## config.mk

```make
export PLATFORM = ihp-sg13g2
export DESIGN_NAME = quad_mem_arbiter
export DESIGN_NICKNAME = d
export VERILOG_FILES = /design/src/rtl/quad_mem_arbiter.sv
export SDC_FILE = /design/constraint.sdc
export NUM_CORES = 1
export LEC_CHECK = 0
export BUFFER_PORTS_ARGS = -buffer_cell sg13g2_buf_2
export CAP_MARGIN = 20
export CELL_PAD_IN_SITES_DETAIL_PLACEMENT = 2
export CELL_PAD_IN_SITES_GLOBAL_PLACEMENT = 2
export CORE_ASPECT_RATIO = 1.4
export CORE_MARGIN = 20
export CORE_UTILIZATION = 31
export CTS_CLUSTER_DIAMETER = 150
export DETAILED_ROUTE_END_ITERATION = 16
export GPL_ROUTABILITY_DRIVEN = 0
export PLACE_DENSITY_LB_ADDON = 0.12
export SLEW_MARGIN = 0
export SYNTH_ARGS = -nofsm -noshare
export SYNTH_HDL_FRONTEND = slang
export SYNTH_SLANG_ARGS = --single-unit
export TNS_END_PERCENT = 100
```

## constraint.sdc

```tcl
create_clock -name clk -period 1.3 [get_ports clk]
set_input_delay 0.13 -clock clk [delete_from_list [all_inputs] [get_ports clk]]
set_output_delay 0.13 -clock clk [all_outputs]
set_load 0.02 [all_outputs]
```

## src/rtl/quad_mem_arbiter.sv

```systemverilog
// Data-memory arbiter shared by the CPU memory stage and a quadrant pixel fetch engine.
// CPU wins by default; a starvation counter forces a fetch grant after MAX_WAIT denials.
module quad_mem_arbiter #(
    parameter int ADDR_W   = 19,
    parameter int IMG_W    = 400,
    parameter int QUAD_W   = 100,
    parameter int QUAD_H   = 100,
    parameter int MAX_WAIT = 4
) (
    input  logic              clk,
    input  logic              reset,
    input  logic [3:0]        cuadrante,
    input  logic              start,
    input  logic              cpu_req,
    input  logic              cpu_we,
    input  logic [ADDR_W-1:0] cpu_addr,
    input  logic [ADDR_W-1:0] cpu_wdata,
    input  logic              cpu_byte,
    output logic              cpu_stall,
    output logic              cpu_rvalid,
    output logic [ADDR_W-1:0] cpu_rdata,
    output logic [ADDR_W-1:0] mem_addr,
    output logic              mem_we,
    output logic [ADDR_W-1:0] mem_wdata,
    output logic              mem_byte,
    input  logic [ADDR_W-1:0] mem_rdata,
    output logic              pix_valid,
    output logic [7:0]        pix_data,
    input  logic              pix_ready,
    output logic              busy,
    output logic              done
);
    localparam int XW = $clog2(QUAD_W);
    localparam int YW = $clog2(QUAD_H);
    localparam int SW = $clog2(MAX_WAIT + 1);

    typedef enum logic [1:0] {IDLE, SCAN, DRAIN} state_t;

    state_t            state_q, state_d;
    logic [ADDR_W-1:0] row_base_q, row_base_d;
    logic [XW-1:0]     x_q, x_d;
    logic [YW-1:0]     y_q, y_d;
    logic [ADDR_W-1:0] addr_q;
    logic [SW-1:0]     starve_q;
    logic [7:0]        buf_q [2];
    logic              wr_ptr_q, rd_ptr_q;
    logic [1:0]        count_q;
    logic              fetch_inflight_q, cpu_rd_q, done_q;

    logic              pop, fetch_want, force_fetch, fetch_grant, cpu_grant;
    logic              last_fetch, last_accept;
    logic [2:0]        pending;
    logic [ADDR_W-1:0] fetch_addr, base;

    assign pix_valid  = (count_q != 2'd0);
    assign pix_data   = pix_valid ? buf_q[rd_ptr_q] : '0;
    assign pop        = pix_valid & pix_ready;
    // Occupancy counts in-flight reads and credits a pop happening this cycle.
    assign pending    = {1'b0, count_q} + {2'b0, fetch_inflight_q} - {2'b0, pop};
    assign fetch_want = (state_q == SCAN) && (pending < 3'd2);

    assign force_fetch = fetch_want && (starve_q == SW'(MAX_WAIT));
    assign fetch_grant = !reset && fetch_want && (!cpu_req || force_fetch);
    assign cpu_grant   = !reset && cpu_req && !force_fetch;
    assign cpu_stall   = !reset && cpu_req && !cpu_grant;
    assign cpu_rvalid  = cpu_rd_q;
    assign cpu_rdata   = cpu_rd_q ? mem_rdata : '0;
    assign busy        = (state_q != IDLE);
    assign done        = done_q;

    assign fetch_addr  = row_base_q + ADDR_W'(x_q);
    assign base        = ADDR_W'(cuadrante[3:2]) * ADDR_W'(QUAD_H * IMG_W)
                       + ADDR_W'(cuadrante[1:0]) * ADDR_W'(QUAD_W);
    assign last_fetch  = fetch_grant && (x_q == XW'(QUAD_W - 1)) && (y_q == YW'(QUAD_H - 1));
    assign last_accept = (state_q == DRAIN) && pop && (count_q == 2'd1) && !fetch_inflight_q;

    always_comb begin
        state_d    = state_q;
        row_base_d = row_base_q;
        x_d        = x_q;
        y_d        = y_q;
        case (state_q)
            IDLE: begin
                if (start) begin
                    state_d    = SCAN;
                    row_base_d = base;
                    x_d        = '0;
                    y_d        = '0;
                end
            end
            SCAN: begin
                if (fetch_grant) begin
                    if (x_q == XW'(QUAD_W - 1)) begin
                        x_d        = '0;
                        y_d        = y_q + 1'b1;
                        row_base_d = row_base_q + ADDR_W'(IMG_W);
                    end else begin
                        x_d = x_q + 1'b1;
                    end
                    if (last_fetch) state_d = DRAIN;
                end
            end
            DRAIN: begin
                if (last_accept) state_d = IDLE;
            end
            default: state_d = IDLE;
        endcase
    end

    // With no grant the address bus holds its last value and nothing is written.
    always_comb begin
        mem_addr  = addr_q;
        mem_we    = 1'b0;
        mem_wdata = '0;
        mem_byte  = 1'b0;
        if (cpu_grant) begin
            mem_addr  = cpu_addr;
            mem_we    = cpu_we;
            mem_wdata = cpu_we ? cpu_wdata : '0;
            mem_byte  = cpu_byte;
        end else if (fetch_grant) begin
            mem_addr = fetch_addr;
            mem_byte = 1'b1;
        end
    end

    always_ff @(posedge clk) begin
        if (reset) begin
            state_q          <= IDLE;
            row_base_q       <= '0;
            x_q              <= '0;
            y_q              <= '0;
            addr_q           <= '0;
            starve_q         <= '0;
            buf_q[0]         <= '0;
            buf_q[1]         <= '0;
            wr_ptr_q         <= 1'b0;
            rd_ptr_q         <= 1'b0;
            count_q          <= '0;
            fetch_inflight_q <= 1'b0;
            cpu_rd_q         <= 1'b0;
            done_q           <= 1'b0;
        end else begin
            state_q          <= state_d;
            row_base_q       <= row_base_d;
            x_q              <= x_d;
            y_q              <= y_d;
            addr_q           <= mem_addr;
            fetch_inflight_q <= fetch_grant;
            cpu_rd_q         <= cpu_grant & ~cpu_we;
            done_q           <= last_accept;
            if (fetch_want && !fetch_grant) starve_q <= starve_q + 1'b1;
            else                            starve_q <= '0;
            if (fetch_inflight_q) begin
                buf_q[wr_ptr_q] <= mem_rdata[7:0];
                wr_ptr_q        <= ~wr_ptr_q;
            end
            if (pop) rd_ptr_q <= ~rd_ptr_q;
            count_q <= count_q + {1'b0, fetch_inflight_q} - {1'b0, pop};
        end
    end

endmodule

```

==> flow_metrics.env, run 1 <==
export IMPL_outcome="finished with violations"
export IMPL_violations="fanout limit, setup timing"
export IMPL_worst_slew_pin_slew_ns=0.359
export IMPL_dieArea_sq_mm=0.0493
export IMPL_core_area_sq_mm=0.0324
export IMPL_fin_area_sq_mm=0.0161
export IMPL_via_per_inst=6.02
export IMPL_yosys_area_top_type="dfrbpq_1"
export IMPL_leakagePower_nw=1120
export IMPL_root_buffer="buf_8"
export IMPL_final_nets=1242
export IMPL_worst_path_max_delay_cell="nand4_1"
export IMPL_synth_distinct_cells=37
export IMPL_critPathRequiredTime_ns=1.17
export IMPL_drive_gt1_frac=0.277
export IMPL_first_global_vias=7031
export IMPL_timing_final_crit_share=1.48
export IMPL_drt_iter0_markers=413
export IMPL_cts_sinks=79
export IMPL_critPathMaxStageDelay_ns=0.21
export IMPL_dpl_cell_count=1098
export IMPL_finalSetupViolations=91
export IMPL_wire_per_inst_microns=33.1
export IMPL_n_fill_cell=2125
export IMPL_overflow=0
export IMPL_vias=7060
export IMPL_ys_warn_count=1
export IMPL_path_cells="or2_1 > o21ai_1 > nand4_1 > buf_2 > buf_8 > buf_16 > buf_16 > and2_1 > a221oi_1 > nor2_1 > buf_2"
export IMPL_ys_seq_area_frac=0.379
export IMPL_drcViolationCount=0
export IMPL_post_dp_hpwl_microns=27500
export IMPL_rsz0062_at_grt="yes"
export IMPL_netlist_instances=751
export IMPL_final_util=0.498
export IMPL_synthDominantCellAreaShare=0.379
export IMPL_hold_path_depth=3
export IMPL_syn_to_final_growth_pct=58.1
export IMPL_grt_max_degree=17
export IMPL_wl_microns=38800
export IMPL_r2r_end="row_base_q[11]"
export IMPL_r2r_start="starve_q[0]"
export IMPL_irDropWorstVdd_mv=8.30
export IMPL_place_ws_ns=-0.236
export IMPL_synthFlopType="dfrbpq_1"
export IMPL_fanout_violations=1
export IMPL_r2r_cells=12
export IMPL_hold_viol=0
export IMPL_finClkSkew_ns=0.0210
export IMPL_powerDensity_mw_per_mm2=451
export IMPL_path_max_fanout=6
export IMPL_taps=0
export IMPL_clk_latency_ns=0.31
export IMPL_path_clk_slew_ns=0.03
export IMPL_io_pins=140
export IMPL_cts_tree="done"
export IMPL_htreeDepth=4
export IMPL_synth_area_leaders="dfrbpq_1 38%, nand2_1 6.8%, a21oi_1 6.3%"
export IMPL_die_h_microns=255
export IMPL_report_final_slew_viol_count=0
export IMPL_min_path_type="in2reg"
export IMPL_final_setup_tns_ns=-33.87
export IMPL_synth_area_sq_mm=0.0102
export IMPL_diodes=0
export IMPL_cp_end_kind="primary output"
export IMPL_io_buffer_count=139
export IMPL_cts_buffers=17
export IMPL_relSlewSlack=0.857
export IMPL_die_w_microns=193
export IMPL_crit_family="simple AND/OR/NAND/NOR gates"
export IMPL_grt_pass1_wl_microns=53700
export IMPL_crit_path_start_kind="flip-flop"
export IMPL_synth_seq_cells=79
export IMPL_worst_endpoint_arrival_ns=1.79
export IMPL_setup_ws_ns=-0.624
export IMPL_finalCriticalPeriod_ns=1.92
export IMPL_antenna_found_initial=0
export IMPL_ctsLongestPathBuffers=2
export IMPL_min_to="buf_q[0][6]"
export IMPL_path_class="reg2out"
export IMPL_start_util=0.315
export IMPL_rows=56
export IMPL_worst_path_buf_inv=5
export IMPL_min_from="mem_rdata[6]"
export IMPL_reg2reg_slack_ns=-0.42
export IMPL_fin_cells=1173
export IMPL_track_usage=0.0965
export IMPL_post_dp_cell_area_sq_mm=0.0131
export IMPL_drt_pass1_iter_count=4
export IMPL_maxCapViolations=0
export IMPL_fmax_ghz=0.520
export IMPL_avgSynthCellArea_sq_um=13.6
export IMPL_antenna_left=0
## routing by layer
layer,GRT usage,vias up,part of all wire,wire [microns]
Metal1,-,3424,-,-
Metal2,0.276,3459,0.60,23300
Metal4,0.000623,2,0.029,1130
Metal5,0,-,0.000077,3
Metal3,0.125,175,0.37,14400
## placed cells by master (no fill, tap or decap), types with 17 or more instances in the layout
cell type	synthesis	layout
a21oi_1	71	56
a21oi_2	2	17
a221oi_1	18	18
a22oi_1	20	20
and2_1	71	62
buf_1	48	165
buf_16	0	33
buf_2	17	142
buf_8	3	67
dfrbpq_1	79	70
inv_1	19	17
nand2_1	95	85
nand2b_1	28	26
nand3_1	44	44
nand4_1	20	20
nor2_1	46	42
o21ai_1	41	41
tiehi	1	79
## kinds of logic after synthesis
logic type	share of synthesized area
and+or+nand+nor	0.330
DFF	0.379
muxes	0.0284
buffers and inverters	0.0727
AOI/OAI and AO/OA	0.162
other	0.000711
xor gates and xnor gates	0.0270
## worst max-delay path by stage
stage	startpoint	endpoint	slack, ns	depth (start not counted)
2_1_floorplan	x_q[2]	mem_addr[8]	-0.02	7
3_3_place_gp	pix_ready	row_base_q[5]	-0.21	10
3_5_place_dp	pix_ready	row_base_q[5]	-0.24	10
4_1_cts	x_q[2]	mem_addr[9]	-0.49	9
5_1_grt	starve_q[0]	mem_addr[5]	-0.75	11
6_report	starve_q[0]	mem_addr[5]	-0.62	11
## state kept, by name, summed over array words and instances, names as in the netlist, 2 cells and up, named ones only
name        flops
count_q         2
row_base_q     17
starve_q        3
state_q         2
y_q             7
buf_q          16
addr_q         19
x_q             7
## metrics by stage
stage | hold slack, ns | power, W
after floorplan | 0.186 | 0.00388
after global placement | 0.258 | 0.00424
after detailed placement | 0.261 | 0.00427
after CTS | 0.00188 | 0.00717
after global routing | -0.0187 | 0.00752
final | 0.0230 | 0.00728
## synthesized netlist by cell type (2+ instances only)
cell / n
a21o_1: 10
a21oi_1: 71
a21oi_2: 2
a221oi_1: 18
a22oi_1: 20
and2_1: 71
and3_1: 4
and4_1: 4
buf_1: 48
buf_2: 17
buf_4: 4
buf_8: 3
dfrbpq_1: 79
inv_1: 19
mux2_1: 16
nand2_1: 95
nand2b_1: 28
nand3_1: 44
nand3b_1: 3
nand4_1: 20
nor2_1: 46
nor2_2: 2
nor2b_1: 14
nor3_1: 16
nor4_1: 11
o21ai_1: 41
or2_1: 13
or3_1: 4
or4_1: 3
xnor2_1: 9
xor2_1: 10
## layout make-up
class / count / area, sq um / area share
multi-input combinational: 579 / 5880 / 0.364
timing repair buffer: 398 / 4930 / 0.306
sequential: 79 / 3890 / 0.241
clock buffer: 17 / 749 / 0.0464
tie: 79 / 573 / 0.0355
inverter: 20 / 116 / 0.00720
clock inverter: 1 / 5.44 / 0.000337
## worst min-delay path: stages
cell,delay (ns)
buf_2,0.07
nand2_1,0.04
a21oi_1,0.05
## where the power goes
part | switching [W] | internal (W) | total [W]
clock | 0.000865 | 0.00184 | 0.00271
combinational | 0.000563 | 0.000565 | 0.00113
sequential | 0.0000390 | 0.00340 | 0.00344
## repair_timing
action,in CTS,in global routing
hold buffers,2,0
endpoints found under the hold margin,2,0
pin swaps,83,52
setup buffers,57,42
endpoints found under the setup margin,92,96
gates resized for setup,142,84
cloned,0,0
(Power assumes the default switching activity.)
==> inputs of run 2 (changes only) <==
PLACE_DENSITY = 0.89   (was not set)
PLACE_DENSITY_LB_ADDON = not set   (was 0.12)
==> run 2 against run 1 <==
Effect of this change:
- the flow still finishes with violations (fanout limit, setup timing)
- non-clock buffer count up 10
- critical endpoint is now mem_addr[16]
- critical path type unchanged
- first-iteration DRC count up 130%
- combinational power up 6%
- critical path depth down 2
- die area unchanged
- clock power up 6%
- worst hold slack better by 0.033 ns
- clock-buffer cell count unchanged
==> flow_metrics.env, run 2 (synthesized netlist as in run 1, its figures left out) <==
export IMPL_path_clk_slew_ns=0.03
export IMPL_worst_slew_pin_slew_ns=0.520
export IMPL_outcome="finished with violations"
export IMPL_relSlewSlack=0.793
export IMPL_maxCapViolations=0
export IMPL_fmax_ghz=0.534
export IMPL_path_cells="buf_2 > a22oi_1 > or3_1 > and2_2 > nand2_2 > buf_1 > a221oi_1 > nand2_1 > buf_2"
export IMPL_cts_buffers=17
export IMPL_finClkSkew_ns=0.0201
export IMPL_crit_path_start_kind="flip-flop"
export IMPL_overflow=0
export IMPL_rows=56
export IMPL_htreeDepth=4
export IMPL_cts_tree="done"
export IMPL_syn_to_final_growth_pct=55.2
export IMPL_final_common_cell="buf_1"
export IMPL_violations="fanout limit, setup timing"
export IMPL_drt_pass1_iter_count=7
export IMPL_r2r_cells=14
export IMPL_largestRegisters="addr_q x19, row_base_q x17, buf_q x16"
export IMPL_drt_iter0_markers=945
export IMPL_hold_viol=0
export IMPL_cp_end_kind="primary output"
export IMPL_rsz0062_at_grt="yes"
export IMPL_final_nets=1252
export IMPL_drcViolationCount=0
export IMPL_final_cell_mix="183 x buf_1, 142 x buf_2, 82 x nand2_1"
export IMPL_start_util=0.315
export IMPL_worst_path_max_delay_cell="dfrbpq_2"
export IMPL_timing_final_crit_share=1.44
export IMPL_worst_endpoint_arrival_ns=1.74
export IMPL_cp_depth=9
export IMPL_final_util=0.489
export IMPL_antenna_left=0
export IMPL_core_area_sq_mm=0.0324
export IMPL_drive_gt1_frac=0.274
export IMPL_finalCriticalPeriod_ns=1.87
export IMPL_largest_reg_flops=19
export IMPL_taps=0
export IMPL_irDropWorstVdd_mv=8.28
export IMPL_crit_family="simple AND/OR/NAND/NOR gates"
export IMPL_fanout_violations=1
export IMPL_power_w=0.00751
export IMPL_min_path_type="in2reg"
export IMPL_reg2reg_slack_ns=-0.53
export IMPL_die_h_microns=255
export IMPL_wl_microns=52500
export IMPL_via_per_inst=7.08
export IMPL_post_dp_hpwl_microns=27500
export IMPL_path_max_fanout=8
export IMPL_diodes=0
export IMPL_critPathMaxStageDelay_ns=0.21
export IMPL_io_buffer_count=139
export IMPL_grt_max_degree=17
export IMPL_path_class="reg2out"
export IMPL_antenna_found_initial=0
export IMPL_finalSetupViolations=94
export IMPL_die_w_microns=193
export IMPL_ctsLongestPathBuffers=2
export IMPL_io_pins=140
export IMPL_leakagePower_nw=1140
export IMPL_vias=8371
export IMPL_clk_latency_ns=0.32
export IMPL_critPathRequiredTime_ns=1.17
export IMPL_regMostFlops="addr_q"
export IMPL_report_final_slew_viol_count=0
export IMPL_track_usage=0.126
export IMPL_root_buffer="buf_8"
export IMPL_cpMostUsedCell="buf_2"
export IMPL_first_global_vias=7753
export IMPL_grt_pass1_wl_microns=67200
export IMPL_place_ws_ns=-0.249
export IMPL_powerDensity_mw_per_mm2=474
export IMPL_setup_ws_ns=-0.574
export IMPL_wire_per_inst_microns=44.4
export IMPL_cts_sinks=79
export IMPL_hold_path_depth=3
export IMPL_dieArea_sq_mm=0.0493
export IMPL_worst_path_buf_inv=3
## run 2: cell types whose count changed in the layout (fill, tap and decap cells not counted), sizes merged
| cell | change |
|---|---|
| buf | +6 |
| dlygate4sd3 | +4 |
## run 2: worst min-delay path: stages
cell	delay, ns
buf_2	0.08
nand2_1	0.06
a21oi_1	0.06
## run 2: layer usage
layer   track usage  routed length [microns]
Metal5            0                       54
Metal2        0.366                    29600
Metal3        0.144                    17400
Metal4       0.0171                     5440
## run 2: final cells by class
cell class              instances  area, sq um
fillers                      2134        16600
repair buffers                408         4580
clock buffers                  17          749
clock inverters                 1         5.44
flip-flops and latches         79         3890
multi-input cells             579         5920
tie cells                      79          573
inverters                      20          127
## run 2: per-stage QoR
stage,hold slack (ns),std cells,area [sq um],TNS [ns]
final,0.0563,1183,15800,-37.13
after global routing,0.0402,1183,15800,-45.57
after CTS,0.00270,1164,15400,-22.53
after detailed placement,0.266,1092,13100,-11.09
after global placement,0.258,1092,13100,-4.05
after floorplan,0.186,829,10800,-0.0257
## run 2: what timing repair did
action | in CTS | in global routing
setup buffers | 58 | 30
hold endpoints to repair | 2 | 4
hold buffers | 2 | 4
pin swaps | 89 | 40
resized for setup | 124 | 71
endpoints found under the setup margin | 95 | 105
## run 2: final timing paths
kind / to / start
worst min register to register: buf_q[0][4] / buf_q[0][4]
worst max register to register: row_base_q[13] / starve_q[0]
worst max-delay path: mem_addr[16] / row_base_q[5]
worst min-delay path: buf_q[0][1] / mem_rdata[1]
## run 2: power by group
| group | total [W] | internal [W] | switching (W) |
|---|---|---|---|
| Sequential | 0.00344 | 0.00339 | 0.0000502 |
| Clock | 0.00286 | 0.00185 | 0.00101 |
| Combinational | 0.00120 | 0.000534 | 0.000666 |
| Total | 0.00751 | 0.00578 | 0.00172 |
==> inputs of run 3 (changes only) <==
--- a/config.mk
+++ b/config.mk
@@ -17,3 +17,3 @@
 export GPL_ROUTABILITY_DRIVEN = 0
-export PLACE_DENSITY = 0.89
+export PLACE_DENSITY = 0.75
 export SLEW_MARGIN = 0
==> constraint.sdc (replaced) <==
create_clock -name clk -period 1.3 [get_ports clk]
set_input_delay 0.195 -clock clk [delete_from_list [all_inputs] [get_ports clk]]
set_output_delay 0.195 -clock clk [all_outputs]
set_load 0.02 [all_outputs]
==> run 3 against run 2 <==
Effect of this change:
- combinational power is 3% lower
- register-to-register slack worse by 0.19 ns
- clock power hardly changed
- sequential cell count stayed put
- first-iteration DRC count is 35% lower
- worst hold slack better by 0.028 ns
- critical endpoint is now mem_addr[9]
- highest routed layer unchanged
- critical path type unchanged
- wire length is 9.7% lower
- critical path depth is 2 higher
- sequential share of layout area is 0.12 points lower
- design area is 0.32% higher
- the flow still finishes with violations (fanout limit, setup timing)
- sequential power hardly changed
==> flow_metrics.env, run 3 (synthesized netlist as in run 1, its figures left out) <==
export IMPL_outcome="finished with violations"
export IMPL_violations="fanout limit, setup timing"
export IMPL_fanout_violations=1
export IMPL_htreeDepth=4
export IMPL_cts_buffers=17
export IMPL_die_h_microns=255
export IMPL_grt_pass1_wl_microns=61700
export IMPL_vias=7949
export IMPL_final_cell_mix="227 x buf_1, 144 x buf_2, 84 x nand2_1"
export IMPL_cp_end_kind="primary output"
export IMPL_largestRegisters="addr_q x19, row_base_q x17, buf_q x16"
export IMPL_worst_slew_pin_slew_ns=0.337
export IMPL_critPathRequiredTime_ns=1.11
export IMPL_path_max_fanout=4
export IMPL_place_ws_ns=-0.289
export IMPL_relSlewSlack=0.866
export IMPL_crit_path_start_kind="flip-flop"
export IMPL_maxCapViolations=0
export IMPL_hold_viol=0
export IMPL_report_final_slew_viol_count=0
export IMPL_overflow=0
export IMPL_r2r_end="addr_q[12]"
export IMPL_io_pins=140
export IMPL_largest_reg_flops=19
export IMPL_finalCriticalPeriod_ns=2.07
export IMPL_worst_path_max_delay_cell="dfrbpq_1"
export IMPL_timing_final_crit_share=1.59
export IMPL_irDropWorstVdd_mv=19.4
export IMPL_ctsLongestPathBuffers=2
export IMPL_power_frac_comb=0.156
export IMPL_drive_gt1_frac=0.251
export IMPL_clk_latency_ns=0.31
export IMPL_start_util=0.315
export IMPL_via_per_inst=6.51
export IMPL_switchingPower_w=0.00165
export IMPL_setup_ws_ns=-0.773
export IMPL_cp_endpoint="mem_addr[9]"
export IMPL_antenna_left=0
export IMPL_drcViolationCount=0
export IMPL_fin_cells=1221
export IMPL_track_usage=0.113
export IMPL_cp_depth=11
export IMPL_dieArea_sq_mm=0.0493
export IMPL_timing_critical_path_from="state_q[0]"
export IMPL_wire_per_inst_microns=38.8
export IMPL_core_area_sq_mm=0.0324
export IMPL_drt_pass1_iter_count=4
export IMPL_fmax_ghz=0.482
export IMPL_final_nets=1290
export IMPL_critPathMaxStageDelay_ns=0.23
export IMPL_fin_area_sq_mm=0.0159
export IMPL_final_common_cell="buf_1"
export IMPL_power_share_sequential=0.463
export IMPL_holdWs_ns=0.0847
export IMPL_antenna_found_initial=0
export IMPL_reg2reg_slack_ns=-0.72
export IMPL_dpl_cell_count=1108
export IMPL_post_dp_hpwl_microns=26100
export IMPL_wl_microns=47400
export IMPL_min_path_type="in2reg"
export IMPL_finalSetupViolations=94
export IMPL_p_int_w=0.00577
export IMPL_path_cells="nand2b_1 > nor2_2 > nand4_1 > buf_2 > inv_4 > buf_16 > buf_8 > nand2b_1 > mux2_1 > a22oi_1 > buf_2"
export IMPL_grt_max_degree=17
export IMPL_io_buffer_count=139
export IMPL_die_w_microns=193
export IMPL_r2r_start="state_q[0]"
export IMPL_leakagePower_nw=1120
export IMPL_taps=0
export IMPL_path_clk_slew_ns=0.03
export IMPL_worst_path_buf_inv=5
export IMPL_path_class="reg2out"
export IMPL_cts_tree="done"
export IMPL_final_setup_tns_ns=-47.44
export IMPL_post_dp_cell_area_sq_mm=0.0132
export IMPL_swShare=0.222
export IMPL_first_global_vias=7506
export IMPL_regMostFlops="addr_q"
export IMPL_cts_sinks=79
export IMPL_r2r_cells=15
export IMPL_rows=56
export IMPL_diodes=0
export IMPL_root_buffer="buf_8"
export IMPL_powerDensity_mw_per_mm2=467
export IMPL_crit_family="simple AND/OR/NAND/NOR gates"
export IMPL_drt_iter0_markers=613
export IMPL_finClkSkew_ns=0.00642
export IMPL_clkPwrFrac=0.381
export IMPL_worst_endpoint_arrival_ns=1.88
export IMPL_rsz0062_at_grt="yes"
export IMPL_syn_to_final_growth_pct=55.7
[run 3: changes by cell type in the layout (fill, tap and decap cells not counted), moves of 5 or more]
cell	change
buf_8	+5
buf_1	+44
dlygate4sd3_1	-5
a21oi_2	-9
a21oi_1	+9
[run 3: how the worst min path moves through the flow]
stage,slack [ns],startpoint,depth (start not counted),endpoint
2_1_floorplan,0.25,cpu_we,1,cpu_rvalid
3_3_place_gp,0.29,buf_q[1][0],2,buf_q[1][0]
3_5_place_dp,0.29,buf_q[0][2],2,buf_q[0][2]
4_1_cts,0.07,mem_rdata[0],3,buf_q[1][0]
5_1_grt,0.06,mem_rdata[2],3,buf_q[0][2]
6_report,0.08,mem_rdata[0],3,buf_q[1][0]
[run 3: timing repair]
item                       in CTS  in global routing
resized for setup              81                 78
setup endpoints to repair      96                102
pin swaps                      50                 40
setup buffers                  90                 40
hold buffers                    1                  0
hold endpoints to repair        1                  0
[run 3: worst reg2reg max path, stage by stage (launching register included)]
cell	delay [ns]
dfrbpq_1	0.23
nand2b_1	0.20
nor2_2	0.11
nand4_1	0.18
buf_1	0.12
buf_8	0.10
buf_1	0.10
nor4_2	0.14
a221oi_1	0.14
buf_1	0.12
buf_1	0.07
buf_1	0.08
buf_1	0.09
buf_1	0.07
buf_1	0.06
a21oi_1	0.07
[run 3: power groups by stage]
| stage | Clock, W | Combinational, W | Sequential (W) |
|---|---|---|---|
| 2_1_floorplan | 0 | 0.000459 | 0.00344 |
| 3_3_place_gp | 0 | 0.000790 | 0.00345 |
| 3_5_place_dp | 0 | 0.000810 | 0.00345 |
| 4_1_cts | 0.00275 | 0.000977 | 0.00343 |
| 5_1_grt | 0.00295 | 0.00123 | 0.00344 |
| 6_report | 0.00283 | 0.00116 | 0.00344 |
[run 3: metrics by stage]
stage               utilization  power (W)
floorplan                     -    0.00390
global placement          0.407    0.00424
detailed placement        0.407    0.00426
CTS                       0.471    0.00715
global route              0.490    0.00762
finish                    0.490    0.00742
[run 3: layer usage]
| metal | share of wire | wire length, microns | up-vias | GRT usage |
|---|---|---|---|---|
| Metal1 | - | - | 3516 | - |
| Metal2 | 0.58 | 27500 | 4022 | 0.333 |
| Metal3 | 0.35 | 16400 | 408 | 0.135 |
| Metal4 | 0.073 | 3470 | 3 | 0.00463 |
| Metal5 | 0.00089 | 42 | - | 0 |
[run 3: final cells by class]
cell class / count / area [sq um]
tie cells: 79 / 573
fillers: 2180 / 16500
inverters: 20 / 123
repair buffers: 446 / 4710
clock inverters: 1 / 5.44
flip-flops and latches: 79 / 3880
clock buffers: 17 / 749
multi-input cells: 579 / 5850
